## src/rtl/scim_seq_pkg.sv

```systemverilog
// Shared types and defaults for the SCIM bank sequencer: state encoding,
// default timing parameters and the compute-counter width helper.
package scim_seq_pkg;

   localparam int DEF_SC_LEN     = 64;
   localparam int DEF_LATCH_INT  = 16;
   localparam int DEF_BB_ROWS    = 9;
   localparam int DEF_PIPE_DEPTH = 3;

   typedef enum logic [2:0] {
      S_IDLE,
      S_BBCLR,
      S_BBLOAD,
      S_CTRCLR,
      S_POS,
      S_NEG,
      S_DRAIN,
      S_DONE
   } state_t;

   // Bits needed to hold values 0..value-1.
   function automatic int clog2(input int value);
      int r;
      r = 0;
      for (int i = 0; i < 31; i++) begin
         if ((1 << i) < value) r = i + 1;
      end
      return r;
   endfunction

endpackage

```

## src/rtl/scim_seq_cnt.sv

```systemverilog
// Loadable down-counter with terminal-count flag; times the length of each
// sequencer state.
module scim_seq_cnt #(
   parameter int W = 8
) (
   input  logic         CLK,
   input  logic         RESET,
   input  logic         i_load,
   input  logic [W-1:0] i_val,
   output logic         o_tc
);

   logic [W-1:0] r_cnt;

   // NOTE: sequential state uses non-blocking assignments so every register
   // samples its inputs from the same pre-edge values.
   always_ff @(posedge CLK or posedge RESET) begin
      if (RESET) begin
         r_cnt <= '0;
      end else if (i_load) begin
         r_cnt <= i_val;
      end else if (r_cnt != '0) begin
         r_cnt <= r_cnt - W'(1);
      end
   end

   assign o_tc = (r_cnt == '0);

endmodule

```

## src/rtl/scim_bank_sequencer.sv

```systemverilog
// Per-bank SCIM compute sequencer: buffer clear/load, counter clear, stochastic
// compute window, drain, done. Optional early termination: SCIM_SEQ_ET_ABORT_EN.
module scim_bank_sequencer
   import scim_seq_pkg::*;
#(
   parameter int SC_LEN     = DEF_SC_LEN,
   parameter int LATCH_INT  = DEF_LATCH_INT,
   parameter int BB_ROWS    = DEF_BB_ROWS,
   parameter int PIPE_DEPTH = DEF_PIPE_DEPTH
) (
   input  logic CLK,
   input  logic RESET,
   input  logic start,
   input  logic roi_sel,
   input  logic dual_phase,
   input  logic abort,
`ifdef SCIM_SEQ_ET_ABORT_EN
   input  logic et_all,
`endif
   output logic ready,
   output logic busy,
   output logic done,
   output logic et_hit,
   output logic BB_CLR,
   output logic BB_EN,
   output logic COMP_EN,
   output logic comp_positive_phase,
   output logic SA_Latch,
   output logic BnkCtr_En,
   output logic BnkCtr_Clr,
   output logic BnkCtr_Buffer_Clr,
   output logic BnkCtr_Latch,
   output logic roi_lb_r
);

   localparam int              CC_W       = clog2(SC_LEN * 2);
   localparam logic [CC_W-1:0] LATCH_MASK = CC_W'(LATCH_INT - 1);

   state_t          r_state;
   state_t          w_next;
   logic            r_dual;
   logic [CC_W-1:0] r_cc;
   logic [CC_W-1:0] w_cc_next;
   logic [CC_W-1:0] w_cnt_val;
   logic            w_tc;
   logic            w_cnt_load;
   logic            w_compute;
   logic            w_next_compute;
   logic            w_accept;
   logic            w_et_exit;
   logic            w_latch_next;

   assign w_compute = (r_state == S_POS) || (r_state == S_NEG);

`ifdef SCIM_SEQ_ET_ABORT_EN
   assign w_et_exit = et_all && w_compute && !abort;
`else
   assign w_et_exit = 1'b0;
`endif

   // NOTE: every signal written in always_comb gets a default first so no
   // path leaves it unassigned and no latch is inferred.
   always_comb begin
      w_next = r_state;
      if (r_state == S_IDLE) begin
         if (start && !abort) w_next = S_BBCLR;
      end else if (abort) begin
         w_next = S_IDLE;
      end else begin
         unique case (r_state)
            S_BBCLR:  if (w_tc) w_next = S_BBLOAD;
            S_BBLOAD: if (w_tc) w_next = S_CTRCLR;
            S_CTRCLR: if (w_tc) w_next = S_POS;
            S_POS: begin
               if (w_et_exit)  w_next = S_DRAIN;
               else if (w_tc)  w_next = r_dual ? S_NEG : S_DRAIN;
            end
            S_NEG:    if (w_et_exit || w_tc) w_next = S_DRAIN;
            S_DRAIN:  if (w_tc) w_next = S_DONE;
            S_DONE:   w_next = S_IDLE;
            default:  w_next = S_IDLE;
         endcase
      end
   end

   // Duration counter is reloaded on every state change with the new state's length.
   always_comb begin
      w_cnt_val = '0;
      unique case (w_next)
         S_BBLOAD:     w_cnt_val = CC_W'(BB_ROWS - 1);
         S_POS, S_NEG: w_cnt_val = CC_W'(SC_LEN - 1);
         S_DRAIN:      w_cnt_val = CC_W'(PIPE_DEPTH - 1);
         default:      w_cnt_val = '0;
      endcase
   end

   assign w_cnt_load     = (w_next != r_state);
   assign w_accept       = (r_state == S_IDLE) && (w_next == S_BBCLR);
   assign w_cc_next      = (r_state == S_CTRCLR) ? '0 :
                           (w_compute ? r_cc + CC_W'(1) : r_cc);
   assign w_next_compute = (w_next == S_POS) || (w_next == S_NEG);
   // An early-terminated window still owes the counters one final latch.
   assign w_latch_next   = (w_next_compute && ((w_cc_next & LATCH_MASK) == LATCH_MASK))
                         || (w_et_exit && !BnkCtr_Latch);

   scim_seq_cnt #(.W(CC_W)) u_cnt (
      .CLK    (CLK),
      .RESET  (RESET),
      .i_load (w_cnt_load),
      .i_val  (w_cnt_val),
      .o_tc   (w_tc)
   );

   always_ff @(posedge CLK or posedge RESET) begin
      if (RESET) begin
         r_state             <= S_IDLE;
         r_dual              <= 1'b0;
         r_cc                <= '0;
         ready               <= 1'b1;
         busy                <= 1'b0;
         done                <= 1'b0;
         et_hit              <= 1'b0;
         BB_CLR              <= 1'b0;
         BB_EN               <= 1'b0;
         COMP_EN             <= 1'b0;
         comp_positive_phase <= 1'b0;
         SA_Latch            <= 1'b0;
         BnkCtr_En           <= 1'b0;
         BnkCtr_Clr          <= 1'b0;
         BnkCtr_Buffer_Clr   <= 1'b0;
         BnkCtr_Latch        <= 1'b0;
         roi_lb_r            <= 1'b0;
      end else begin
         r_state <= w_next;
         r_cc    <= w_cc_next;

         if (w_accept) begin
            r_dual   <= dual_phase;
            roi_lb_r <= roi_sel;
            et_hit   <= 1'b0;
         end else begin
            if (w_next == S_IDLE) roi_lb_r <= 1'b0;
            if (w_et_exit)        et_hit   <= 1'b1;
         end

         ready               <= (w_next == S_IDLE);
         busy                <= (w_next != S_IDLE);
         done                <= (w_next == S_DONE);
         BB_CLR              <= (w_next == S_BBCLR);
         BB_EN               <= (w_next == S_BBLOAD);
         COMP_EN             <= w_next_compute;
         comp_positive_phase <= (w_next == S_POS);
         SA_Latch            <= w_next_compute;
         BnkCtr_En           <= w_next_compute;
         BnkCtr_Clr          <= (w_next == S_CTRCLR);
         BnkCtr_Buffer_Clr   <= (w_next == S_CTRCLR);
         BnkCtr_Latch        <= w_latch_next;
      end
   end

endmodule

```

## config.mk

```make
export PLATFORM = asap7
export DESIGN_NAME = scim_bank_sequencer
export DESIGN_NICKNAME = d
export VERILOG_FILES = /design/src/rtl/scim_seq_pkg.sv /design/src/rtl/scim_seq_cnt.sv /design/src/rtl/scim_bank_sequencer.sv
export SDC_FILE = /design/constraint.sdc
export NUM_CORES = 1
export LEC_CHECK = 0
export ABC_AREA = 1
export BUFFER_PORTS_ARGS = -buffer_cell BUFx2_ASAP7_75t_R
export CAP_MARGIN = 40
export CORE_AREA = 1 1 8.3 7
export CORNER = BC
export CTS_BUF_LIST = BUFx8_ASAP7_75t_R BUFx16f_ASAP7_75t_R
export CTS_CLUSTER_DIAMETER = 5
export DETAILED_ROUTE_END_ITERATION = 10
export DIE_AREA = 0 0 9.3 8
export PLACE_DENSITY = 0.78
export SETUP_SLACK_MARGIN = 30.0
export SLEW_MARGIN = 5
export SYNTH_ARGS = -nofsm -noshare
export SYNTH_HDL_FRONTEND = slang
export SYNTH_SLANG_ARGS = --single-unit
```

## constraint.sdc

```tcl
# times in ps, capacitances in fF
create_clock -name CLK -period 280 [get_ports CLK]
set_input_delay 56 -clock CLK [delete_from_list [all_inputs] [get_ports CLK]]
set_output_delay 56 -clock CLK [all_outputs]
set_load 1 [all_outputs]
```

Word-level counts from Yosys, hierarchy flattened
Cells that the tools add are included.
{ "totals": {"inputBits": 6, "elab_cells": 67, "out_inout_bits": 14, "regBits": 29} }
{ "classes": {"n_addsub": 2, "n_mux": 19, "n_reduce_logical": 15, "eq_ne": 15} }
{ "ops": {"columns": ["op", "n"], "rows": [
  ["$mux 7", 4],
  ["$mux 3", 9],
  ["$eq 3x3->1 const B", 7],
  ["$pmux 3 s6", 1],
  ["$pmux 6 s3", 1],
  ["$eq 3x2->1 const B", 4],
  ["$add 7x1->7 const B", 1],
  ["$logic_not 7->1", 1],
  ["$reduce_bool 7->1", 1],
  ["$sub 7x1->7 const B", 1],
  ["$eq 3x1->1 const B", 2],
  ["$logic_not 3->1", 2],
  ["$reduce_bool 2->1", 3],
  ["$eq 4x4->1 const B", 1],
  ["$logic_and 1x1->1", 3],
  ["$mux 1", 3],
  ["$ne 3x3->1", 1],
  ["$reduce_bool 3->1", 1],
  ["$logic_or 1x1->1", 2],
  ["$mux 2", 1],
  ["$reduce_or 2->1", 1],
  ["$logic_not 1->1", 1]
]} }

Depth between registers and ports, before layout
Gate-level depths: netlist (run 1).
{ "depth": {"depth_word": 9, "depth_mapped": 13, "ltp_nobuf": 12} }

Cells and area by module
Synthesis (run 1) repeated with hierarchy kept, for this count alone.
{ "hier_totals": {"hier_cells": 187, "area_unflattened_um2": 24.436} }
{ "by_module_without_submodules": {"columns": ["mod", "n_inst", "area_each_um2", "cells_each"], "rows": [
  ["scim_bank_sequencer", 1, 17.467, 136],
  ["scim_seq_cnt", 1, 6.969, 51]
]} }

Worst setup path after synthesis (run 1)
Ideal clock, no wire load.
{ "synth_timing": {"kind": "flip-flop to flip-flop", "startpoint": "register u_cnt.r_cnt[0]", "endpoint": "register u_cnt.r_cnt[2]", "t_arrival_ps": 231.8, "path_slack_ps": 33.0, "period_less_slack_ps": 247.0, "t_required_ps": 264.8, "path_stages_with_launch": 12, "setup_time_ps": 15.2, "cell_sequence": "DFFASRHQNx1 -> NAND2x2 -> NOR2x2 -> NAND2x2 -> BUFx12f -> OAI21x1 -> NAND2x2 -> AOI21x1 -> NOR2x1 -> OAI21x1 -> NAND2x2 -> AOI21x1"} }
{ "synth_via": {"elab_chain_len": 9, "word_cells_on_any_way": 22, "classes_between": "add/sub (1); eq/ne (5); mux (12); reduce/logical (4)"} }
{ "synth_lines": {"columns": ["element", "line_no", "text"], "rows": [
  ["start, declared", "scim_seq_cnt.sv:13", "logic [W-1:0] r_cnt;"],
  ["start signal, assigned", "scim_seq_cnt.sv:21", "r_cnt <= i_val;"],
  ["start signal, assigned", "scim_seq_cnt.sv:23", "r_cnt <= r_cnt - W'(1);"],
  ["$logic_not 7->1", "scim_seq_cnt.sv:27", "assign o_tc = (r_cnt == '0);"],
  ["$mux 3 (tied with other cells)", "scim_bank_sequencer.sv:79", "S_DRAIN: if (w_tc) w_next = S_DONE;"],
  ["$pmux 3 s6", "scim_bank_sequencer.sv:70", "unique case (r_state)"],
  ["$mux 3", "scim_bank_sequencer.sv:67", "end else if (abort) begin"],
  ["$mux 3", "scim_bank_sequencer.sv:65", "if (r_state == S_IDLE) begin"],
  ["$eq 3x3->1", "scim_bank_sequencer.sv:89", "unique case (w_next)"],
  ["$reduce_or 2->1", "scim_bank_sequencer.sv:89", null],
  ["$pmux 6 s3", "scim_bank_sequencer.sv:89", null],
  ["$mux 7", "scim_seq_cnt.sv:20", "end else if (i_load) begin"]
]} }
Several ways; a longest one is shown, not always the timed one. The select of a mux whose other input is x is not followed.
A chain may end at the register's enable or synchronous reset.

Final worst setup path (run 1)
{ "layout_timing": {"startpoint": "register u_cnt.r_cnt[0]", "endpoint": "register u_cnt.r_cnt[6]"} }
{ "layout_via": {"elab_chain_len": 7, "word_cells_on_any_way": 16, "classes_between": "add/sub (1); eq/ne (1); mux (11); reduce/logical (3)"} }
{ "layout_lines": {"columns": ["element", "line_no", "text"], "rows": [
  ["$logic_not 7->1", "scim_seq_cnt.sv:27", null],
  ["$mux 3 (tied with other cells)", "scim_bank_sequencer.sv:79", null],
  ["$pmux 3 s6", "scim_bank_sequencer.sv:70", null],
  ["$mux 3", "scim_bank_sequencer.sv:67", null],
  ["$mux 3", "scim_bank_sequencer.sv:65", null],
  ["$ne 3x3->1", "scim_bank_sequencer.sv:97", "assign w_cnt_load = (w_next != r_state);"],
  ["$mux 7 or $reduce_bool 2->1 (tied branches)", null, null]
]} }
Several ways; a longest one is shown, not always the timed one. The select of a mux whose other input is x is not followed.

==> results of run 1 <==
-- layer usage --
metal,up-vias,wire length [um],GRT usage (%)
M1,609,-,-
M5,0,6,1.24
M2,869,143,14.3
M6,0,0,0
M7,-,0,0
M4,8,34,2.39
M3,57,199,14.2
-- synth_stat cells --
| library cell | count | area share, % |
|---|---|---|
| XNOR2x2 | 2 | 1.4 |
| AOI21x1 | 16 | 8.0 |
| AND2x2 | 5 | 1.9 |
| NOR2x1 | 16 | 6.0 |
| NOR3x1 | 2 | 1.4 |
| OA21x2 | 3 | 1.3 |
| BUFx4f | 3 | 1.5 |
| AND4x1 | 1 | 0.44 |
| XOR2x2 | 2 | 1.4 |
| NAND3x1 | 2 | 1.4 |
| AO32x1 | 1 | 0.50 |
| AO21x1 | 2 | 0.75 |
| NAND2x2 | 6 | 3.7 |
| BUFx2 | 4 | 1.2 |
| AOI211x1 | 2 | 1.5 |
| BUFx12f | 1 | 1.1 |
| NOR2x2 | 5 | 3.1 |
| OAI21x1 | 11 | 5.5 |
| DFFASRHQNx1 | 25 | 40 |
| INVx2 | 4 | 1.0 |
| TIEHIx1 | 1 | 0.19 |
| AND3x1 | 6 | 2.2 |
| INVx3 | 2 | 0.62 |
| TIELOx1 | 1 | 0.19 |
| INVx1 | 28 | 5.2 |
| NAND2x1 | 22 | 8.2 |
-- sequential cells by signal, indices dropped and copies added (netlist names) --
signal and cells:
ready 1, r_state 3, u_cnt.r_cnt 7, r_cc 4
BnkCtr_En 1, done 1, BnkCtr_Latch 1, BnkCtr_Buffer_Clr 1
roi_lb_r 1, comp_positive_phase 1, BB_CLR 1, r_dual 1
busy 1, BB_EN 1
-- cell families after synthesis --
kind of cell              count (synthesis)  share of synthesized area [%]
DFF                                      25                           40.4
and+or+nand+nor                          65                           28.3
AOI/OAI and AO/OA                        35                           17.5
other                                     2                          0.373
xor gates and xnor gates                  4                           2.74
buffers and inverters                    42                           10.7
-- power groups by stage --
stage,combinational (W),sequential (W),clock (W)
2_1_floorplan,0.000177,0.000132,0
3_3_place_gp,0.000175,0.000134,0
3_5_place_dp,0.000178,0.000135,0
4_1_cts,0.000187,0.000132,0.0000974
5_1_grt,0.000210,0.000132,0.000100
6_report,0.000203,0.000131,0.0000971
-- worst min-delay path by stage --
stage,from,endpoint,slack [ps],depth (start not counted)
2_1_floorplan,u_cnt.r_cnt[6],u_cnt.r_cnt[6],36,1
3_3_place_gp,u_cnt.r_cnt[6],u_cnt.r_cnt[6],38,1
3_5_place_dp,u_cnt.r_cnt[6],u_cnt.r_cnt[6],39,1
4_1_cts,roi_sel,roi_lb_r,31,2
5_1_grt,roi_sel,roi_lb_r,31,2
6_report,roi_sel,roi_lb_r,31,2
-- per-stage QoR --
stage | utilization [%] | power, W | cells
2_1_floorplan | - | 0.000308 | 197
3_3_place_gp | 65.0 | 0.000309 | 255
3_5_place_dp | 65.0 | 0.000313 | 255
4_1_cts | 67.8 | 0.000417 | 264
5_1_grt | 69.1 | 0.000441 | 270
6_report | 69.1 | 0.000431 | 270
-- repair_timing --
item                                    in CTS  in global routing
endpoints found under the setup margin       6                  6
pin swaps                                    2                  2
resized for setup                            0                  0
setup buffers                                5                  6
endpoints found under the hold margin        0                  0
-- area by class of cell --
class | count | area, um2
flip-flops and latches | 25 | 9.48
well taps | 42 | 1.22
fillers | 210 | 12.7
multi-input cells | 104 | 11.4
repair buffers | 35 | 2.92
clock buffers | 3 | 0.525
inverters | 34 | 1.60
clock inverters | 1 | 0.0875
tie cells | 26 | 1.14
==> results.cfg, run 1 <==
[outcome]
status = finished, final reports clean

[timing]
worst_pin_slew_ps = 62.1
slew_headroom_pct = 80.6
finalHoldViolations = 0
post-route-min-period_ps = 242
rsz0062_at_grt = no
setup_ws_ps = 37.7
setup_violations = 0
period_share_pct = 86.5
final.setup.tns_ps = 0
whs_ps = 30.7
finalClockSkew_ps = 1.89
slew_violations = 0
fmax_ghz = 4.13

[critical_path]
crit_path_end = u_cnt.r_cnt[6]
crit_slowest_cell = DFFASRHQNx1
path_cells = NAND2x2 > NOR2x2 > NAND2x2 > AOI21x1 > INVx1 > NAND3x1 > AOI21x1 > OAI21x1 > BUFx3 > AOI211x1
critPathTopFamily = simple AND/OR/NAND/NOR gates
crit_required_ps = 302
r2r_setup_slack_ps = 38
rr_startpoint = u_cnt.r_cnt[0]
timing.rr.end = u_cnt.r_cnt[6]
crit_start = u_cnt.r_cnt[0]
start_kind = flop
cp_max_fo = 8
crit_path_end_kind = flop
cp.arrival_ps = 265
critical_path_class = reg -> reg
rr_worst_depth = 10
worst-path-buf-inv = 2
crit_cells = 10
max_stage_delay_ps = 52

[synth]
yosysSeqAreaShare_pct = 40.4
avgSynthCellArea_um2 = 0.136
synth.distinct_cells = 26
syn_inst = 173
yosysWarnings = 1
ys_ff_latch = 25
synth_area_um2 = 23.4

[pwr]
power_frac_comb_pct = 47.1
power_frac_seq_pct = 30.3
switching_power_w = 0.000176
p_sw_share_pct = 40.8
p_leak_nw = 14.8
p_int_w = 0.000255
p_per_area_mw_per_mm2 = 15200
peakVddDrop_uv = 4440
p_clk_share_pct = 22.6

[drt]
route.vias.total = 1543
drt_iter0_drc = 29
dr.pass1.iters = 2
wl_per_cell_um = 1.42
via_per_inst = 5.71
final_antenna_net_count = 0
drc = 0
wl_um = 383

[placed_design]
dp_hpwl_um = 302
post_dp_cell_area_um2 = 26.7
io_buffers = 18
gp_congestion = 0.483
pre_cts_ws_ps = 22.4

[floorplanning]
rows = 21
fp.dieArea_um2 = 74.4
die_w_um = 9.30
initial_core_util_pct = 57.1
io_pins = 20
die_y_um = 8
core_um2 = 41.0

[finish]
final_common_cell = INVx1
fin_area_um2 = 28.3
final_cell_mix = INVx1, DFFASRHQNx1, TIEHIx1, NAND2x1, BUFx2
syn_to_final_growth_pct = 20.9
diodes = 0
drive_gt1_share_pct = 29.8
nets = 235

[grt]
track_usage_pct = 6.61
overflow = 0
grt_pass1_vias = 1445
grt_max_degree = 26
grt_pass1_wl_um = 643

[clock_tree]
clock_latency_ps = 36
cts_num_sinks = 25
cts-htree-levels = 1
cts_tree = done
clockRootBuffer = BUFx8
cts.clk_slew.worst_paths_ps = 14
postCtsHoldBufs = 0
clockBufferDepth = 2
cts_buffers = 3

[flow_run]
maxCapViolCount = 0

[worst_hold_path]
hold_path_class = in -> reg
No activity file was read; power rests on OpenSTA's default activity.
==> run 2: changes to the inputs <==
--- a/config.mk
+++ b/config.mk
@@ -14,8 +14,9 @@
 export CTS_CLUSTER_DIAMETER = 5
 export DETAILED_ROUTE_END_ITERATION = 10
 export DIE_AREA = 0 0 9.3 8
+export GPL_TIMING_DRIVEN = 1
 export PLACE_DENSITY = 0.78
-export SETUP_SLACK_MARGIN = 30.0
+export SETUP_SLACK_MARGIN = 40.0
 export SLEW_MARGIN = 5
 export SYNTH_ARGS = -nofsm -noshare
 export SYNTH_HDL_FRONTEND = slang
==> run 2 against run 1 <==
Register-to-register slack improved by 9.7 ps. Flip-flop and latch count stayed put. Via count down 1.8%. Clock power down 0.8%. Sequential power about the same.
==> results.cfg, run 2 (synthesis results as in run 1) <==
[critical_path]
crit_path_end_kind = flop
timing.rr.end = u_cnt.r_cnt[6]
max_stage_delay_ps = 50
path_cells = NAND2x1 > NOR2x2 > NAND2x2 > BUFx3 > NOR2x1 > AOI21x1 > NOR2x1 > AOI21x1 > OAI21x1 > BUFx3 > AOI211x1
r2r_setup_slack_ps = 47
crit_cells = 11
rr_startpoint = u_cnt.r_cnt[2]
cp_max_fo = 7
crit_path_end = u_cnt.r_cnt[6]
rr_worst_depth = 11
crit_start = u_cnt.r_cnt[2]
critPathTopFamily = simple AND/OR/NAND/NOR gates
crit_slowest_cell = DFFASRHQNx1
critical_path_class = reg -> reg
start_kind = flop
cp.arrival_ps = 255
crit_required_ps = 302
worst-path-buf-inv = 2

[finish]
drive_gt1_share_pct = 31.5
final_common_cell = INVx1
largest-register = u_cnt.r_cnt
syn_to_final_growth_pct = 22.2
final_cell_mix = INVx1, DFFASRHQNx1, TIEHIx1, NAND2x1, BUFx3
fillerInstances = 221
diodes = 0
top_regs = u_cnt.r_cnt: 7 flops, r_cc: 4 flops, r_state: 3 flops
largest_reg_flops = 7
nets = 239
layout.cells.non_filler = 274

[timing]
fmax_ghz = 4.30
slew_violations = 0
rsz0062_at_grt = no
setup_violations = 0
worst_pin_slew_ps = 155
slew_headroom_pct = 51.7
final.setup.tns_ps = 0
finalClockSkew_ps = 2.11
finalHoldViolations = 0
post-route-min-period_ps = 233
period_share_pct = 83.1

[floorplanning]
initial_core_util_pct = 57.1
io_pins = 20
rows = 21
fp.dieArea_um2 = 74.4
core_um2 = 41.0
die_y_um = 8
die_w_um = 9.30

[clock_tree]
clock_latency_ps = 36
cts_num_sinks = 25
cts-htree-levels = 1
cts_tree = done
clockRootBuffer = BUFx8
cts.clk_slew.worst_paths_ps = 15
postCtsHoldBufs = 0
cts_buffers = 3
clockBufferDepth = 2

[drt]
wl_per_cell_um = 1.38
wl_m2_um = 149
wl_um = 377
drc = 0
dr.pass1.iters = 2
maxUsedRoutingLayer = M5
via_per_inst = 5.53
dr_wl_m4_um = 29
drt_iter0_drc = 2
final_antenna_net_count = 0
route.vias.total = 1515
m3WireLength_um = 193

[grt]
overflow = 0
grt_pass1_wl_um = 602
grt_max_degree = 26
track_usage_pct = 6.09
grt_pass1_vias = 1337

[outcome]
status = finished, final reports clean

[pwr]
p_per_area_mw_per_mm2 = 15600
peakVddDrop_uv = 6290
p_leak_nw = 15.0

[worst_hold_path]
hp-start = roi_sel
hold_path_class = in -> reg

[flow_run]
maxCapViolCount = 0

[placed_design]
io_buffers = 18
gp_congestion = 0.510
dp.cells = 254
dp_hpwl_um = 288
==> run 2: changes by cell type in the layout (fill, tap and decap cells not counted) <==
| cell | change |
|---|---|
| INVx2 | +1 |
| BUFx6f | -1 |
| BUFx3 | +5 |
| INVx1 | -1 |
==> run 2: layer usage <==
metal	track usage [%]	vias up
M7	0	-
M6	0	0
M5	1.07	0
M4	2.34	9
M3	12.6	64
M2	13.7	825
M1	-	617
==> run 2: through the flow <==
| step | hold WS, ps | util [%] | instance area, um2 | total power [W] | worst slack, ps |
|---|---|---|---|---|---|
| after floorplan | 36.1 | - | 24.5 | 0.000308 | 35.8 |
| after global placement | 37.4 | 64.7 | 26.6 | 0.000311 | 31.1 |
| after detailed placement | 39.1 | 64.7 | 26.6 | 0.000314 | 20.1 |
| after CTS | 31.7 | 67.7 | 27.8 | 0.000417 | 40.6 |
| after global routing | 30.6 | 69.8 | 28.6 | 0.000462 | 39.3 |
| final | 31.4 | 69.8 | 28.6 | 0.000448 | 47.4 |
==> run 2: final cells by class <==
type	instances	area, um2	share of cell area (%)
Sequential cell	25	9.48	33.1
Timing Repair Buffer	39	3.21	11.2
Inverter	34	1.62	5.65
Tap cell	42	1.22	4.27
Clock buffer	3	0.525	1.83
Clock inverter	1	0.0875	0.305
Tie cell	26	1.14	3.97
Multi-Input combinational cell	104	11.4	39.7
==> run 2: worst min path at each step <==
stage                      to  slack, ps  cells after the start
5_1_grt              roi_lb_r         31                      2
3_5_place_dp   u_cnt.r_cnt[6]         39                      1
6_report             roi_lb_r         31                      2
4_1_cts              roi_lb_r         32                      2
3_3_place_gp   u_cnt.r_cnt[6]         37                      1
2_1_floorplan  u_cnt.r_cnt[6]         36                      1
==> run 2: what timing repair did <==
| item | in CTS | in global routing |
|---|---|---|
| pin swaps | 2 | 6 |
| setup endpoints to repair | 8 | 8 |
| hold endpoints to repair | 0 | 0 |
| gates resized for setup | 1 | 1 |
| setup buffers | 6 | 10 |
==> run 2: report_power, final <==
part	total, W	internal (W)	leakage (nW)	switching [W]
Sequential	0.000129	0.000113	2.62	0.0000165
Clock	0.0000963	0.0000510	0.522	0.0000453
Combinational	0.000222	0.000107	11.8	0.000115
Total	0.000448	0.000271	15.0	0.000177
==> run 2: worst reg2reg max path: cells and delay by family, from the launching register on <==
kind	cells	stage delay (ps)
simple gates	5	72
compound gates	4	55
flops	1	50
buf+inv	2	42
==> run 3: changes to the inputs <==
==> constraint.sdc (replaced) <==
# times in ps, capacitances in fF
create_clock -name CLK -period 240 [get_ports CLK]
set_input_delay 48 -clock CLK [delete_from_list [all_inputs] [get_ports CLK]]
set_output_delay 48 -clock CLK [all_outputs]
set_load 1 [all_outputs]
==> run 3 against run 2 <==
Via count up 13%. Power is 25% higher. Register-to-register slack worse by 32 ps. Global-route usage grew 1.4 points. Critical path type unchanged. Critical endpoint is now u_cnt.r_cnt[3].
==> results.cfg, run 3 (synthesis results as in run 1) <==
[outcome]
status = finished, final reports clean

[critical_path]
crit_path_end = u_cnt.r_cnt[3]
max_stage_delay_ps = 44
r2r_setup_slack_ps = 15
crit_required_ps = 263
crit_slowest_cell = DFFASRHQNx1
crit_cells = 13
cp_max_fo = 5
rr_worst_depth = 13
worst-path-buf-inv = 4
start_kind = flop
cp.arrival_ps = 248
crit_path_end_kind = flop
rr_startpoint = r_state[1]
critical_path_class = reg -> reg
crit_start = r_state[1]
path_cells = BUFx3 > NAND2x2 > NOR2x2 > INVx2 > NAND2x2 > INVx3 > NAND2x2 > OAI21x1 > AOI21x1 > OAI21x1 > BUFx3 > OAI21x1 > NAND2x1
timing.rr.end = u_cnt.r_cnt[3]
critPathTopFamily = buffers and inverters

[floorplanning]
initial_core_util_pct = 57.1
core_um2 = 41.0
die_y_um = 8
die_w_um = 9.30
rows = 21
fp.dieArea_um2 = 74.4
io_pins = 20

[placed_design]
post_dp_cell_area_um2 = 27.2
dp_hpwl_um = 316
io_buffers = 18
gp_congestion = 0.533
dp.cells = 260

[timing]
setup_violations = 0
post-route-min-period_ps = 225
fmax_ghz = 4.44
period_share_pct = 93.8
finalClockSkew_ps = 2.27
rsz0062_at_grt = yes
slew_headroom_pct = 76.2
worst_pin_slew_ps = 76.0
whs_ps = 22.5
finalHoldViolations = 0
slew_violations = 0

[finish]
largest_reg_flops = 7
multi_input_area_um2 = 11.9
final_cell_mix = BUFx3, DFFASRHQNx1, TIEHIx1, INVx1
nets = 261
fillerInstances = 182
largest-register = u_cnt.r_cnt
syn_to_final_growth_pct = 34.3
top_regs = u_cnt.r_cnt: 7 flops, r_cc: 4 flops, r_state: 3 flops
fin_area_um2 = 31.5
drive_gt1_share_pct = 41.3
seq_area_um2 = 9.48
final_common_cell = BUFx3
layout.cells.non_filler = 296
final_util_pct = 76.7
diodes = 0

[drt]
via_per_inst = 5.79
wl_m2_um = 148
wl_um = 463
route.vias.total = 1714
drc = 0
final_antenna_net_count = 0
dr_wl_m4_um = 49
m3WireLength_um = 248
dr.pass1.iters = 2
drt_iter0_drc = 15
wl_per_cell_um = 1.56

[pwr]
power_frac_seq_pct = 26.3
p_int_w = 0.000343
switching_power_w = 0.000217
p_leak_nw = 18.6
p_per_area_mw_per_mm2 = 17800
power_w = 0.000560
p_clk_share_pct = 19.0
p_sw_share_pct = 38.8
power_frac_comb_pct = 54.6
peakVddDrop_uv = 6220

[clock_tree]
cts_buffers = 3
cts-htree-levels = 1
cts_tree = done
postCtsHoldBufs = 0
cts.clk_slew.worst_paths_ps = 14
clockBufferDepth = 2
cts_num_sinks = 25
clock_latency_ps = 36
clockRootBuffer = BUFx8

[grt]
grt_pass1_vias = 1601
grt_max_degree = 15
grt_pass1_wl_um = 732
track_usage_pct = 7.52
overflow = 0

[worst_hold_path]
hp-start = roi_sel
hold_path_class = in -> reg

[flow_run]
maxCapViolCount = 0
-- run 3: cell types whose count changed in the layout (fill, tap and decap cells not counted), sizes merged --
cell,previous run,this run
BUF,42,64
-- run 3: how the worst min path moves through the flow --
| stage | end | slack, ps | cells past startpoint |
|---|---|---|---|
| floorplan | u_cnt.r_cnt[6] | 36 | 1 |
| global placement | u_cnt.r_cnt[6] | 38 | 1 |
| detailed placement | u_cnt.r_cnt[6] | 38 | 1 |
| CTS | roi_lb_r | 24 | 2 |
| global route | roi_lb_r | 23 | 2 |
| finish | roi_lb_r | 23 | 2 |
-- run 3: per-layer routing --
metal,track usage (%),part of all wire (%)
M5,2.47,3.5
M2,16.4,32
M4,1.79,11
M7,0,0
M6,0,0
M3,15.9,54
-- run 3: repair_timing --
| item | 4_1_cts | 5_1_grt |
|---|---|---|
| endpoints found under the setup margin | 16 | 14 |
| gates resized for setup | 7 | 11 |
| setup buffers | 24 | 8 |
| pin swaps | 17 | 10 |
-- run 3: per-stage QoR --
stage,setup WS (ps),setup TNS (ps)
floorplan,-4.14,-16.1
global placement,2.79,0
detailed placement,-4.36,-14.4
CTS,16.4,0
global route,7.13,0
finish,15.0,0
-- run 3: cell type report --
class / instances / share of cell area [%]
well taps: 42 / 3.89
clock buffers: 3 / 1.67
tie cells: 26 / 3.61
clock inverters: 1 / 0.139
repair buffers: 61 / 17.3
multi-input cells: 104 / 37.8
flip-flops and latches: 25 / 30.1
inverters: 34 / 5.42
-- run 3: power by group through the flow --
stage / registers (W) / logic (W) / clock network (W)
CTS: 0.000148 / 0.000284 / 0.000106
global route: 0.000149 / 0.000318 / 0.000111
detailed placement: 0.000153 / 0.000234 / 0
finish: 0.000148 / 0.000306 / 0.000107
global placement: 0.000152 / 0.000232 / 0
floorplan: 0.000153 / 0.000208 / 0
